File: src/rtl/riscv_pkg.sv
// ----------------------------------------------------------------------------
// riscv_pkg
//   Shared definitions for the out-of-order core back end.
//   ROB_IDX_W : width of a reorder-buffer tag (16-entry ROB by default)
//   A_REG_W   : width of an architectural register number
//   P_REG_W   : width of a physical register number
//   rob_entry_t : one reorder-buffer slot. valid/done track the life cycle,
//                 has_dest/rd/old_dest/new_dest carry the rename mapping so the
//                 previous physical register can be released at retirement.
// ----------------------------------------------------------------------------
package riscv_pkg;

    localparam int ROB_IDX_W = 4;
    localparam int A_REG_W   = 5;
    localparam int P_REG_W   = 6;

    typedef struct packed {
        logic               valid;
        logic               done;
        logic               has_dest;
        logic [A_REG_W-1:0] rd;
        logic [P_REG_W-1:0] old_dest;
        logic [P_REG_W-1:0] new_dest;
    } rob_entry_t;

endpackage

File: src/rtl/reorder_buffer.sv
// ----------------------------------------------------------------------------
// reorder_buffer
//   Circular in-order retirement buffer with two allocation slots and two
//   completion ports. Retired entries hand their old physical destination
//   back to the renamer.
//
//   Build option: define ROB_DUAL_RETIRE_EN to retire up to two entries per
//   cycle; without it at most one entry retires and free_reg1_* are tied 0.
//
//   Ports
//     clk_i, rst_n_i          : rising-edge clock, synchronous active-low reset
//     allocK_valid_i/...      : rename-stage allocation request, slot K=0,1
//     alloc_ready_o           : at least two entries free
//     allocK_idx_o            : tag given to slot K this cycle
//     completeK_valid_i/idx_i : execution-done report for a tag
//     free_regK_en_o/free_regK_o : old physical register released at retire
//     flush_i                 : discard every entry
//     rob_empty_o/rob_full_o/count_o : occupancy
//
//   Handshake: an allocation slot is accepted at the rising edge exactly when
//   allocK_valid_i && alloc_ready_o. alloc_ready_o never depends on the valid
//   inputs. Completion and flush are fire-and-forget with no backpressure.
// ----------------------------------------------------------------------------
module reorder_buffer
    import riscv_pkg::*;
#(
    parameter int NUM_ENTRIES = 16,
    parameter int NUM_A_REGS  = 32,
    parameter int NUM_P_REGS  = 64
) (
    input  logic                           clk_i,
    input  logic                           rst_n_i,

    input  logic                           alloc0_valid_i,
    input  logic                           alloc0_has_dest_i,
    input  logic [$clog2(NUM_A_REGS)-1:0]  alloc0_rd_i,
    input  logic [$clog2(NUM_P_REGS)-1:0]  alloc0_old_dest_i,
    input  logic [$clog2(NUM_P_REGS)-1:0]  alloc0_new_dest_i,
    input  logic                           alloc1_valid_i,
    input  logic                           alloc1_has_dest_i,
    input  logic [$clog2(NUM_A_REGS)-1:0]  alloc1_rd_i,
    input  logic [$clog2(NUM_P_REGS)-1:0]  alloc1_old_dest_i,
    input  logic [$clog2(NUM_P_REGS)-1:0]  alloc1_new_dest_i,
    output logic                           alloc_ready_o,
    output logic [$clog2(NUM_ENTRIES)-1:0] alloc0_idx_o,
    output logic [$clog2(NUM_ENTRIES)-1:0] alloc1_idx_o,

    input  logic                           complete0_valid_i,
    input  logic [$clog2(NUM_ENTRIES)-1:0] complete0_idx_i,
    input  logic                           complete1_valid_i,
    input  logic [$clog2(NUM_ENTRIES)-1:0] complete1_idx_i,

    output logic                           free_reg0_en_o,
    output logic [$clog2(NUM_P_REGS)-1:0]  free_reg0_o,
    output logic                           free_reg1_en_o,
    output logic [$clog2(NUM_P_REGS)-1:0]  free_reg1_o,

    input  logic                           flush_i,
    output logic                           rob_empty_o,
    output logic                           rob_full_o,
    output logic [$clog2(NUM_ENTRIES):0]   count_o
);

    localparam int IDX_W = $clog2(NUM_ENTRIES);
    localparam int PTR_W = IDX_W + 1;

    rob_entry_t       entries [NUM_ENTRIES];
    logic [PTR_W-1:0] head;
    logic [PTR_W-1:0] tail;
    logic [IDX_W-1:0] head_idx;
    logic [IDX_W-1:0] tail_idx;
    logic [PTR_W-1:0] count;
    logic             acc0;
    logic             acc1;
    logic             ret0;
    logic             ret1;
    logic             retire_ok;
    logic [1:0]       n_alloc;
    logic [1:0]       n_ret;
    rob_entry_t       new0;
    rob_entry_t       new1;

    assign head_idx = head[IDX_W-1:0];
    assign tail_idx = tail[IDX_W-1:0];

    // The wrap bits make tail - head an exact occupancy from 0 to NUM_ENTRIES,
    // so no separate counter has to be kept in step with the pointers.
    assign count       = tail - head;
    assign count_o     = count;
    assign rob_empty_o = (count == '0);
    assign rob_full_o  = (count == PTR_W'(NUM_ENTRIES));

    // Readiness looks only at the current occupancy; a retirement in the same
    // cycle does not open up room early.
    assign alloc_ready_o = (count <= PTR_W'(NUM_ENTRIES - 2));
    assign alloc0_idx_o  = tail_idx;
    assign alloc1_idx_o  = tail_idx + IDX_W'(alloc0_valid_i);

    assign acc0 = alloc_ready_o & alloc0_valid_i;
    assign acc1 = alloc_ready_o & alloc1_valid_i;

    always_comb begin
        new0          = '0;
        new0.valid    = 1'b1;
        new0.has_dest = alloc0_has_dest_i;
        new0.rd       = alloc0_rd_i;
        new0.old_dest = alloc0_old_dest_i;
        new0.new_dest = alloc0_new_dest_i;
        new1          = '0;
        new1.valid    = 1'b1;
        new1.has_dest = alloc1_has_dest_i;
        new1.rd       = alloc1_rd_i;
        new1.old_dest = alloc1_old_dest_i;
        new1.new_dest = alloc1_new_dest_i;
    end

    // done is read from the registered array, so a completion landing this
    // cycle can only make its entry eligible from the next cycle on. Reset and
    // flush suppress retirement so no register is released for discarded work.
    assign retire_ok = rst_n_i & ~flush_i;
    assign ret0      = retire_ok & entries[head_idx].valid & entries[head_idx].done;

    assign free_reg0_en_o = ret0 & entries[head_idx].has_dest;
    assign free_reg0_o    = free_reg0_en_o ? entries[head_idx].old_dest : '0;

`ifdef ROB_DUAL_RETIRE_EN
    logic [IDX_W-1:0] head1_idx;

    assign head1_idx      = head_idx + IDX_W'(1);
    assign ret1           = ret0 & entries[head1_idx].valid & entries[head1_idx].done;
    assign free_reg1_en_o = ret1 & entries[head1_idx].has_dest;
    assign free_reg1_o    = free_reg1_en_o ? entries[head1_idx].old_dest : '0;
`else
    assign ret1           = 1'b0;
    assign free_reg1_en_o = 1'b0;
    assign free_reg1_o    = '0;
`endif

    assign n_alloc = {1'b0, acc0} + {1'b0, acc1};
    assign n_ret   = {1'b0, ret0} + {1'b0, ret1};

    // rd and new_dest ride along for commit-side visibility; nothing in this
    // block consumes them, so fold them into an intentionally unused signal.
    logic unused_payload;
    always_comb begin
        unused_payload = 1'b0;
        for (int i = 0; i < NUM_ENTRIES; i++) begin
            unused_payload = unused_payload ^ (^{entries[i].rd, entries[i].new_dest});
        end
    end

    always_ff @(posedge clk_i) begin
        if (!rst_n_i || flush_i) begin
            head <= '0;
            tail <= '0;
            for (int i = 0; i < NUM_ENTRIES; i++) begin
                entries[i] <= '0;
            end
        end else begin
            // Order matters: a retiring entry's clear overrides a completion
            // aimed at it. Allocations never target a live entry because
            // alloc_ready_o guarantees two free slots.
            if (complete0_valid_i && entries[complete0_idx_i].valid) begin
                entries[complete0_idx_i].done <= 1'b1;
            end
            if (complete1_valid_i && entries[complete1_idx_i].valid) begin
                entries[complete1_idx_i].done <= 1'b1;
            end
            if (ret0) begin
                entries[head_idx].valid <= 1'b0;
                entries[head_idx].done  <= 1'b0;
            end
`ifdef ROB_DUAL_RETIRE_EN
            if (ret1) begin
                entries[head1_idx].valid <= 1'b0;
                entries[head1_idx].done  <= 1'b0;
            end
`endif
            if (acc0) begin
                entries[alloc0_idx_o] <= new0;
            end
            if (acc1) begin
                entries[alloc1_idx_o] <= new1;
            end
            head <= head + PTR_W'(n_ret);
            tail <= tail + PTR_W'(n_alloc);
        end
    end

endmodule

File: config.mk
export PLATFORM = ihp-sg13g2
export DESIGN_NAME = reorder_buffer
export DESIGN_NICKNAME = d
export VERILOG_FILES = /design/src/rtl/riscv_pkg.sv /design/src/rtl/reorder_buffer.sv
export SDC_FILE = /design/constraint.sdc
export NUM_CORES = 1
export LEC_CHECK = 0
export BUFFER_PORTS_ARGS = -buffer_cell sg13g2_buf_1
export CAP_MARGIN = 20
export CORE_MARGIN = 20
export CORE_UTILIZATION = 30
export DETAILED_ROUTE_END_ITERATION = 16
export SYNTH_ARGS = -nofsm -noshare
export SYNTH_HDL_FRONTEND = slang
export SYNTH_SLANG_ARGS = --single-unit
File: constraint.sdc
create_clock -name clk_i -period 1.7 [get_ports clk_i]
set_input_delay 0.085 -clock clk_i [delete_from_list [all_inputs] [get_ports clk_i]]
set_output_delay 0.085 -clock clk_i [all_outputs]
set_load 0.02 [all_outputs]
# After elaboration in Yosys (flattened, before gate mapping)

Memory sizes are Yosys's and may differ from the RTL's. A register that Yosys moved wholly into a read port is not among the register bits.
Index checks and enable logic that the tools add are counted.

Muxes and demuxes: 34
Reduce and logical (&&, ||, !) cells: 10
Magnitude comparators: 1
Bitwise gates (word level): 7
Add/sub/neg operators: 5
Equal/unequal tests: 1

Operators by type and width:

| operator             | number |
|---|---|
| $mux W20             | 5 |
| $reduce_or A20 Y1    | 5 |
| $mux W4              | 6 |
| $mux W1              | 19 |
| $and A1 B1 Y1        | 6 |
| $mux W2              | 3 |
| $mux W6              | 1 |
| $add A5 B1 Y5        | 1 |
| $add A5 B2 Y5        | 1 |
| $eq A5 B5 Y1 const B | 1 |
| $le A5 B4 Y1 const B | 1 |
| $logic_not A5 Y1     | 1 |
| $sub A5 B5 Y5        | 1 |
| $add A4 B1 Y4        | 1 |
| $add A1 B1 Y2        | 1 |
| $logic_and A1 B1 Y1  | 2 |
| $logic_not A1 Y1     | 1 |
| $logic_or A1 B1 Y1   | 1 |
| $not A1 Y1           | 1 |

Output and inout bits: 30
Input bits: 51
Flip-flop bits (word level): 10
Word-level logic and storage cells: 61
Memories kept: 1
Bits in writable memories: 320

Memory list:

| memory  | words | bits a word | read ports | clocked after memory_dff | wr ports | RTL line             | RTL |
|---|---|---|---|---|---|---|---|
| entries | 16    | 20          | 3          | 1                        | 16       | reorder_buffer.sv:67 | `rob_entry_t entries [NUM_ENTRIES];` |

# Longest topological paths before layout

Gate-level depths: netlist (run 1).

Depth after elaboration: 9
Gate-level depth with buffers: 13
Mapped depth without buffers: 9

# Worst setup path after synthesis (run 1)

OpenSTA, ideal clock, no wires.

Path kind: flip-flop to flip-flop
Start point: register head[0]
End point: memory entries[6][10] (netlist bit)
Clock period less this slack: 1.678 ns
Slack: 0.022 ns
Required time: 1.567 ns
Buffers on the path: 4
Data arrival time: 1.545 ns
Cell stages (with the launch flop): 13
Setup time: 0.133 ns
Cells stage by stage: dfrbpq_1 -> buf_16 -> nor2b_2 -> o21ai_1 -> a21o_1 -> buf_2 -> a21o_2 -> and2_1 -> buf_8 -> buf_16 -> nor4_2 -> a22oi_1 -> o21ai_1

RTL lines:

| item                     | RTL line              | RTL |
|---|---|---|
| start: declaration       | reorder_buffer.sv:68  | `logic [PTR_W-1:0] head;` |
| start signal: assignment | reorder_buffer.sv:185 | `head <= head + PTR_W'(n_ret);` |
| end: declaration         | reorder_buffer.sv:67  |  |

==> results of run 1 <==
-- what timing repair did --
| action | in CTS | in global routing |
|---|---|---|
| endpoints found under the setup margin | 115 | 125 |
| pin swaps | 19 | 31 |
| gates resized for setup | 60 | 51 |
| setup buffers | 10 | 35 |
| hold endpoints to repair | 9 | 0 |
| hold buffers | 11 | 0 |
-- placed cells by master (no fill, tap or decap), types with 4 or more instances in the layout --
cell / netlist / routed
a21o_1: 44 / 43
a21oi_1: 25 / 19
a21oi_2: 1 / 7
a221oi_1: 14 / 14
a22oi_1: 120 / 120
and2_1: 15 / 14
and3_1: 4 / 4
and4_1: 6 / 5
buf_1: 81 / 199
buf_16: 3 / 19
buf_2: 20 / 42
buf_4: 3 / 8
buf_8: 4 / 85
dfrbpq_1: 154 / 140
dfrbpq_2: 0 / 14
dlygate4sd3_1: 0 / 11
inv_1: 47 / 52
mux4_1: 46 / 46
nand2_1: 74 / 67
nand2_2: 1 / 8
nand2b_1: 17 / 17
nand3_1: 41 / 41
nand3b_1: 7 / 7
nand4_1: 7 / 7
nor2_1: 100 / 92
nor2_2: 2 / 10
nor2b_1: 18 / 15
nor2b_2: 1 / 4
nor3_1: 26 / 20
nor3_2: 5 / 11
nor4_2: 12 / 12
o21ai_1: 80 / 80
or2_1: 10 / 10
tiehi: 1 / 154
tielo: 1 / 7
xnor2_1: 17 / 17
-- cells by family after synthesis --
kind of cell / after synthesis / synth area share [%]
AND/OR/NAND/NOR: 352 / 18.5
AO/OA/AOI/OAI: 285 / 17.7
buffers and inverters: 160 / 7.66
flip-flops: 154 / 43.9
multiplexers: 48 / 10.4
XOR/XNOR: 20 / 1.69
other: 2 / 0.0844
-- worst max-delay path: stages (launching register included) --
cell and delay [ps]:
dfrbpq_2 190, buf_8 100, mux4_1 270, mux2_1 150, and2_1 90, nor3_2 150, nand2_2 90, buf_8 110
nor2b_2 90, buf_8 100
-- power breakdown --
part / internal (mW) / switching, mW
clock: 2.80 / 1.31
combinational: 0.166 / 0.284
sequential: 4.95 / 0.0128
-- sequential cells by signal, indices dropped and copies added (netlist names) --
name,count
head,5
entries,144
tail,5
-- per-layer routing --
metal,vias to the layer above,wire length (um),track usage (%)
Metal4,5,2500,0.0608
Metal1,4523,-,-
Metal3,394,20800,12.6
Metal2,4277,21400,17.6
Metal5,-,39,0
-- final cells by class --
class | count | area, sq um | share of cell area, %
timing repair buffer | 315 | 3480 | 15.5
multi-input combinational | 705 | 8460 | 37.6
clock inverter | 6 | 32.7 | 0.145
clock buffer | 49 | 1500 | 6.68
inverter | 49 | 279 | 1.24
sequential | 154 | 7570 | 33.6
tie | 161 | 1170 | 5.19
-- path summary, 6_finish.rpt --
check | startpoint | to | slack, ps | depth (start not counted)
setup / recovery | head[0]$_SDFF_PP0_ | free_reg0_o[4] | -80 | 9
hold / removal | alloc1_old_dest_i[0] | entries[8][6]$_DFFE_PP_ | 40 | 3
setup reg to reg | head[0]$_SDFF_PP0_ | entries[0][9]$_DFFE_PP_ | -70 | 12
hold reg to reg | entries[8][17]$_DFFE_PP_ | entries[8][17]$_DFFE_PP_ | 290 | 2
-- per-stage QoR --
step	hold WS, ps	worst slack (ps)	area, sq um	std cells	total power [mW]
CTS	31.9	-115	22000	1406	9.52
finish	38.3	-83.7	22500	1439	9.52
global placement	276	-55.0	20000	1333	5.39
floorplan	260	22.1	18300	1180	5.25
detailed placement	283	-125	20000	1333	5.40
global route	6.95	-227	22500	1439	9.78
==> qor.csv, run 1 <==
metric,value,unit
status,finished with violations,
failing checks,"fanout limit, setup timing",
Syn Std Cell Area,17200,sq um
top_reg_cell synth,dfrbpq_1,
max cap viols,0,
"Area growth, synth to finish",30.9,%
die width,279,um
global route overflow,0,
row count,62,
CTS sink cnt,154,
syn avg cell area,16.8,sq um
Port Buf Inserts,51,
root buffer cell,buf_8,
Final Max Slew Viols,0,
share of the synthesized area in the top cell type,43.9,%
post-route setup slack,-83.7,ps
first-pass GRT wire length,66.7,mm
IO Pins,81,
final core utilization,40.2,%
synth unique cells,41,
CORE AREA,56000,sq um
Starting Density,30.7,%
largest cells by area after synthesis,"dfrbpq_1 44%, mux4_1 10%, a22oi_1 7.6%",
nets,1486,
iteration-0 DRC count of the detailed router,648,
sequential area share after synthesis,43.9,%
Setup Skew,24.7,ps
largest net degree at the start of global routing,17,
min Tclk post-route,1780,ps
gr usage total,7.44,%
worst-path fanout max,7,
power density cells,423,nW/um^2
final hold violations,0,
gpl congestion,0.482,
Filler cells,3435,
Clock Latency Late Sink,390,ps
max frequency,561,MHz
Worst Path Required,1620,ps
Worst VDD drop,3520,uV
initial antenna violation count,0,
Routed Antenna Nets,0,
cells after synthesis,1021,
Tightest Pin Transition,393,ps
final WL,44.7,mm
RSZ-0062 raised after global routing,true,
setup TNS,-2400,ps
CTS tree,built,
final setup vio count,87,
top-count cell post-synth,dfrbpq_1,
top post-synthesis cells by count,"154 x dfrbpq_1, 120 x a22oi_1, 100 x nor2_1, 81 x buf_1, 80 x o21ai_1",
Seq cells post-synth,154,
relative slew slack,84.3,%
Die Height,279,um
cts bufs inserted,49,
drt wl/cell,31.0,um
Worst-path clk slew,20,ps
n_diodes,0,
LEAKAGE,2240,nW
die footprint,78100,sq um
post-detail-place hpwl,33.7,mm
HP Class,primary input to flip-flop,
leading area contributor after synthesis,dfrbpq_1,
post-route clock period utilization,105,%
htree depth,5,
fraction of layout cells with a size suffix above 1,15.8,%
Via density,6.39,
post-route DRC violation count,0,
Worst setup EP type,primary output,
Yosys warning total,1,
max-fanout violation count,1,
WP data arrival,1700,ps
crit path kind,flip-flop to primary output,
vias in the first global route,8999,
Worst setup SP type,flip-flop,
Well Taps,0,
vias,9199,
CTS max path bufs,3,
drt pass-1 iters,5,
No activity file was read; power rests on OpenSTA's default activity.
==> inputs of run 2 (changes only) <==
- SETUP_SLACK_MARGIN: default -> 0.02
- clock period: 1.7 -> 2.3 ns (I/O delays scaled with it)
==> qor.csv, run 2 (synthesis gave the netlist of run 1 again) <==
metric,value,unit,change
Well Taps,0,,unchanged
max frequency,473,MHz,
Worst VDD drop,8480,uV,+140%
first-pass GRT wire length,63.7,mm,-4.5%
vias,8701,,-5.4%
"Area growth, synth to finish",19.2,%,
failing checks,fanout limit,,
relative slew slack,79.6,%,-4.8 points
gpl congestion,0.491,,+1.8%
n_diodes,0,,unchanged
Setup WS pre-CTS,159,ps,+284 ps
drt pass-1 iters,5,,unchanged
setup TNS,0,ps,+2400 ps
Setup Skew,7.44,ps,-17.2 ps
power density cells,341,nW/um^2,-19%
Worst-path clk slew,30,ps,about the same
root buffer cell,buf_8,,
CTS tree,built,,
crit path kind,flip-flop to primary output,,
post-route DRC violation count,0,,unchanged
CORE AREA,56000,sq um,unchanged
htree depth,5,,unchanged
WP data arrival,2000,ps,+300 ps
CTS sink cnt,154,,unchanged
post-detail-place hpwl,32.6,mm,-3.4%
initial antenna violation count,0,,unchanged
Final Max Slew Viols,0,,unchanged
row count,62,,unchanged
Largest regs,"entries (144), head (5), tail (5)",,
cts bufs inserted,49,,unchanged
Hold Startpoint,alloc0_has_dest_i,,
iteration-0 DRC count of the detailed router,599,,-7.6%
worst-path fanout max,8,,+1
Routed Antenna Nets,0,,unchanged
final hold violations,0,,unchanged
max reg flops,144,,unchanged
drt wl/cell,32.0,um,+3.0%
max-fanout violation count,1,,unchanged
FF-to-FF Start,tail[2]$_SDFF_PP0_,,
LEAKAGE,2310,nW,+3.2%
largest net degree at the start of global routing,17,,unchanged
worst reg-to-reg path cell count,9,,-3
r2r endpoint,entries[5][10]$_DFFE_PP_,,
worst hold stages,3,,unchanged
Via density,6.58,,+3.0%
Non-Filler Instances,1322,,-8.1%
die width,279,um,unchanged
Worst Path Required,2180,ps,+560 ps
HP Class,primary input to flip-flop,,
Worst setup SP type,flip-flop,,
Worst setup EP type,primary output,,
post-route clock period utilization,91.9,%,
"commonest non-fill, non-tap cells in the layout","166 x buf_1, 154 x tiehi, 153 x dfrbpq_1",,
status,finished with violations,,
final WL,42.3,mm,-5.4%
Placed Cells,1253,,-6.0%
min Tclk post-route,2110,ps,
CTS max path bufs,3,,unchanged
nets,1369,,-7.9%
global route overflow,0,,unchanged
Clock Latency Late Sink,370,ps,-20 ps
RSZ-0062 raised after global routing,false,,
"Endpoint, Worst Hold",entries[10][17]$_DFFE_PP_,,
max cap viols,0,,unchanged
IO Pins,81,,unchanged
die footprint,78100,sq um,unchanged
fraction of layout cells with a size suffix above 1,7.64,%,-8.1 points
final setup vio count,0,,-100%
Tightest Pin Transition,513,ps,+119 ps
worst reg2reg setup slack,190,ps,+260 ps
Port Buf Inserts,51,,unchanged
Starting Density,30.7,%,unchanged
Die Height,279,um,unchanged
vias in the first global route,8742,,-2.9%
Top reg by flops,entries,,
gr usage total,7.14,%,-0.30 points
"commonest non-fill, non-tap cell in the layout",buf_1,,
post-route setup slack,185,ps,+269 ps
-- run 2: cell count changes in the layout (fill, tap and decap cells not counted), moves of 5 or more --
cell	delta
a21oi_1	+6
buf_1	-33
nand2_2	-6
a21oi_2	-6
nor3_2	-5
buf_8	-49
nor2_1	+8
nand2_1	+6
nor3_1	+5
dfrbpq_1	+13
dfrbpq_2	-13
nor2_2	-8
buf_2	-27
-- run 2: area by class of cell --
cell class,instances,area [sq um]
timing repair buffer,198,1630
tie,161,1170
clock inverter,6,32.7
inverter,49,274
fill,3567,35500
sequential,154,7550
multi-input combinational,705,8330
clock buffer,49,1500
-- run 2: metrics by stage --
step | hold WS (ps) | utilization (%) | power [mW] | instance area, sq um
5_1_grt | 29.7 | 36.6 | 7.18 | 20500
2_1_floorplan | 260 | - | 3.88 | 18300
4_1_cts | 1.25 | 36.4 | 7.00 | 20400
3_3_place_gp | 272 | 33.4 | 3.96 | 18700
6_report | 34.3 | 36.6 | 6.98 | 20500
3_5_place_dp | 277 | 33.4 | 3.96 | 18700
-- run 2: repair_timing --
item	4_1_cts	5_1_grt
endpoints found under the hold margin	9	1
setup buffers	0	5
resized for setup	6	7
hold buffers	8	1
pin swaps	0	4
cloned	0	0
setup endpoints to repair	7	39
-- run 2: routing by layer --
metal / routed length (um) / GRT usage [%] / vias up
Metal1: - / - / 4290
Metal2: 20000 / 16.6 / 4054
Metal3: 20000 / 12.3 / 345
Metal4: 2110 / 0.144 / 12
Metal5: 101 / 0 / -
-- run 2: worst max-delay path by stage --
stage | startpoint | slack, ps | depth (start not counted) | end
2_1_floorplan | head[0]$_SDFF_PP0_ | 620 | 12 | entries[6][10]$_DFFE_PP_
3_3_place_gp | head[0]$_SDFF_PP0_ | 230 | 9 | free_reg0_o[2]
3_5_place_dp | tail[1]$_SDFF_PP0_ | 160 | 9 | entries[7][10]$_DFFE_PP_
4_1_cts | head[0]$_SDFF_PP0_ | 30 | 7 | free_reg0_o[2]
5_1_grt | tail[0]$_SDFF_PP0_ | 30 | 9 | alloc_ready_o
6_report | head[0]$_SDFF_PP0_ | 190 | 7 | free_reg0_o[5]
-- run 2: power by group --
group	total [mW]	switching, mW	internal, mW
clock	3.03	0.957	2.07
combinational	0.286	0.197	0.0894
sequential	3.66	0.0100	3.65
-- run 2: critical path: stages, from the launching register on --
cell and delay, ps:
dfrbpq_1 240, buf_2 210, buf_4 220, buf_2 190
mux4_1 310, mux4_1 250, nor2b_1 90, buf_1 110
==> inputs of run 3 (changes only) <==
==> constraint.sdc (replaced) <==
create_clock -name clk_i -period 2.3 [get_ports clk_i]
set_input_delay 0.345 -clock clk_i [delete_from_list [all_inputs] [get_ports clk_i]]
set_output_delay 0.345 -clock clk_i [all_outputs]
set_load 0.02 [all_outputs]
==> qor.csv, run 3 (synthesis gave the netlist of run 1 again) <==
metric,value,unit,change
setup TNS,0,ps,unchanged
drt pass-1 iters,4,,-1
min Tclk post-route,2160,ps,+42.8 ps
Starting Density,30.7,%,unchanged
final WL,42.3,mm,+0.17%
gpl congestion,0.483,,-1.6%
Final Max Slew Viols,0,,unchanged
root buffer cell,buf_8,,
Port Buf Inserts,51,,unchanged
nets,1359,,-0.73%
failing checks,fanout limit,,
Setup Skew,4.47,ps,-2.97 ps
CTS tree,built,,
cts bufs inserted,49,,unchanged
LEAKAGE,2330,nW,+0.78%
Well Taps,0,,unchanged
iteration-0 DRC count of the detailed router,520,,-13%
n_diodes,0,,unchanged
post-route clock period utilization,93.8,%,+1.9 points
CORE AREA,56000,sq um,unchanged
final setup vio count,0,,unchanged
RSZ-0062 raised after global routing,false,,
die footprint,78100,sq um,unchanged
max-fanout violation count,1,,unchanged
Tightest Pin Transition,439,ps,-73.6 ps
initial antenna violation count,0,,unchanged
gr usage total,7.13,%,-0.017 points
Worst VDD drop,6200,uV,-27%
Clock Latency Late Sink,370,ps,about the same
drt wl/cell,32.3,um,+0.93%
WP data arrival,1810,ps,-190 ps
Top reg by flops,entries,,
worst-path fanout max,8,,unchanged
Largest regs,"entries (144), head (5), tail (5)",,
die width,279,um,unchanged
row count,62,,unchanged
HP Class,primary input to flip-flop,,
IO Pins,81,,unchanged
"commonest non-fill, non-tap cells in the layout","167 x buf_1, 154 x tiehi, 153 x dfrbpq_1",,
Routed Antenna Nets,0,,unchanged
Worst-path clk slew,30,ps,about the same
largest net degree at the start of global routing,17,,unchanged
Die Height,279,um,unchanged
max reg flops,144,,unchanged
first-pass GRT wire length,63.6,mm,-0.15%
multi-input logic area,8340,sq um,about the same
Setup WS pre-CTS,109,ps,-49.8 ps
fraction of layout cells with a size suffix above 1,7.62,%,-0.018 points
Hold Slack,155,ps,+121 ps
post-route DRC violation count,0,,unchanged
crit path kind,flip-flop to primary output,,
Via density,6.55,,-0.51%
"Area growth, synth to finish",18.1,%,
CTS sink cnt,154,,unchanged
final hold violations,0,,unchanged
post-detail-place hpwl,32.6,mm,about the same
CTS max path bufs,3,,unchanged
worst reg2reg setup slack,200,ps,about the same
max cap viols,0,,unchanged
Storage cell area,7550,sq um,unchanged
max frequency,464,MHz,-2.0%
vias,8591,,-1.3%
power density cells,343,nW/um^2,+0.82%
Worst Path Required,1960,ps,-220 ps
Filler cells,3547,,-0.56%
status,finished with violations,,
Worst setup EP type,primary output,,
relative slew slack,82.5,%,+2.9 points
htree depth,5,,unchanged
global route overflow,0,,unchanged
Worst setup SP type,flip-flop,,
vias in the first global route,8652,,-1.0%
post-route setup slack,143,ps,-42.8 ps
"commonest non-fill, non-tap cell in the layout",buf_1,,
[run 3: through the flow]
| stage | cell area (sq um) | power (mW) | instances | utilization [%] |
|---|---|---|---|---|
| 2_1_floorplan | 18300 | 3.88 | 1180 | - |
| 3_3_place_gp | 18700 | 3.96 | 1256 | 33.3 |
| 3_5_place_dp | 18700 | 3.96 | 1256 | 33.3 |
| 4_1_cts | 20200 | 6.97 | 1311 | 36.1 |
| 5_1_grt | 20300 | 7.14 | 1312 | 36.2 |
| 6_report | 20300 | 6.97 | 1312 | 36.2 |
[run 3: routing by layer]
layer / up-vias / GRT usage (%) / wire length [um]
Metal1: 4263 / - / -
Metal2: 4038 / 16.3 / 20100
Metal3: 290 / 12.3 / 20200
Metal4: 0 / 0.309 / 2070
Metal5: - / 0 / 0
[run 3: worst paths after layout]
| path | end | start | cells after the start |
|---|---|---|---|
| setup / recovery | free_reg0_o[5] | head[0]$_SDFF_PP0_ | 6 |
| hold / removal | entries[0][11]$_DFFE_PP_ | alloc0_old_dest_i[5] | 3 |
| setup reg to reg | entries[10][6]$_DFFE_PP_ | tail[0]$_SDFF_PP0_ | 11 |
| hold reg to reg | entries[0][7]$_DFFE_PP_ | entries[0][7]$_DFFE_PP_ | 2 |
[run 3: layout make-up]
type	instances	area share, %
clock buffers	49	7.41
clock inverters	6	0.161
tie cells	161	5.76
repair buffers	188	7.09
inverters	49	1.37
flip-flops and latches	154	37.2
multi-input cells	705	41.1
[run 3: what timing repair did]
item,4_1_cts,5_1_grt
hold buffers,0,0
setup endpoints to repair,8,42
setup buffers,0,1
pin swaps,1,1
resized for setup,11,13
[run 3: where the power goes]
part           internal (mW)  switching (mW)  total, mW
registers               3.65          0.0101       3.66
logic                 0.0799           0.196      0.276
clock network           2.07           0.961       3.03
total                   5.80            1.17       6.97
[run 3: worst max-delay path, stage by stage (launching register included)]
cell and delay [ps]:
dfrbpq_1 190, buf_2 190, buf_2 280, mux4_1 320, mux4_1 250, nor2b_1 90
buf_1 110
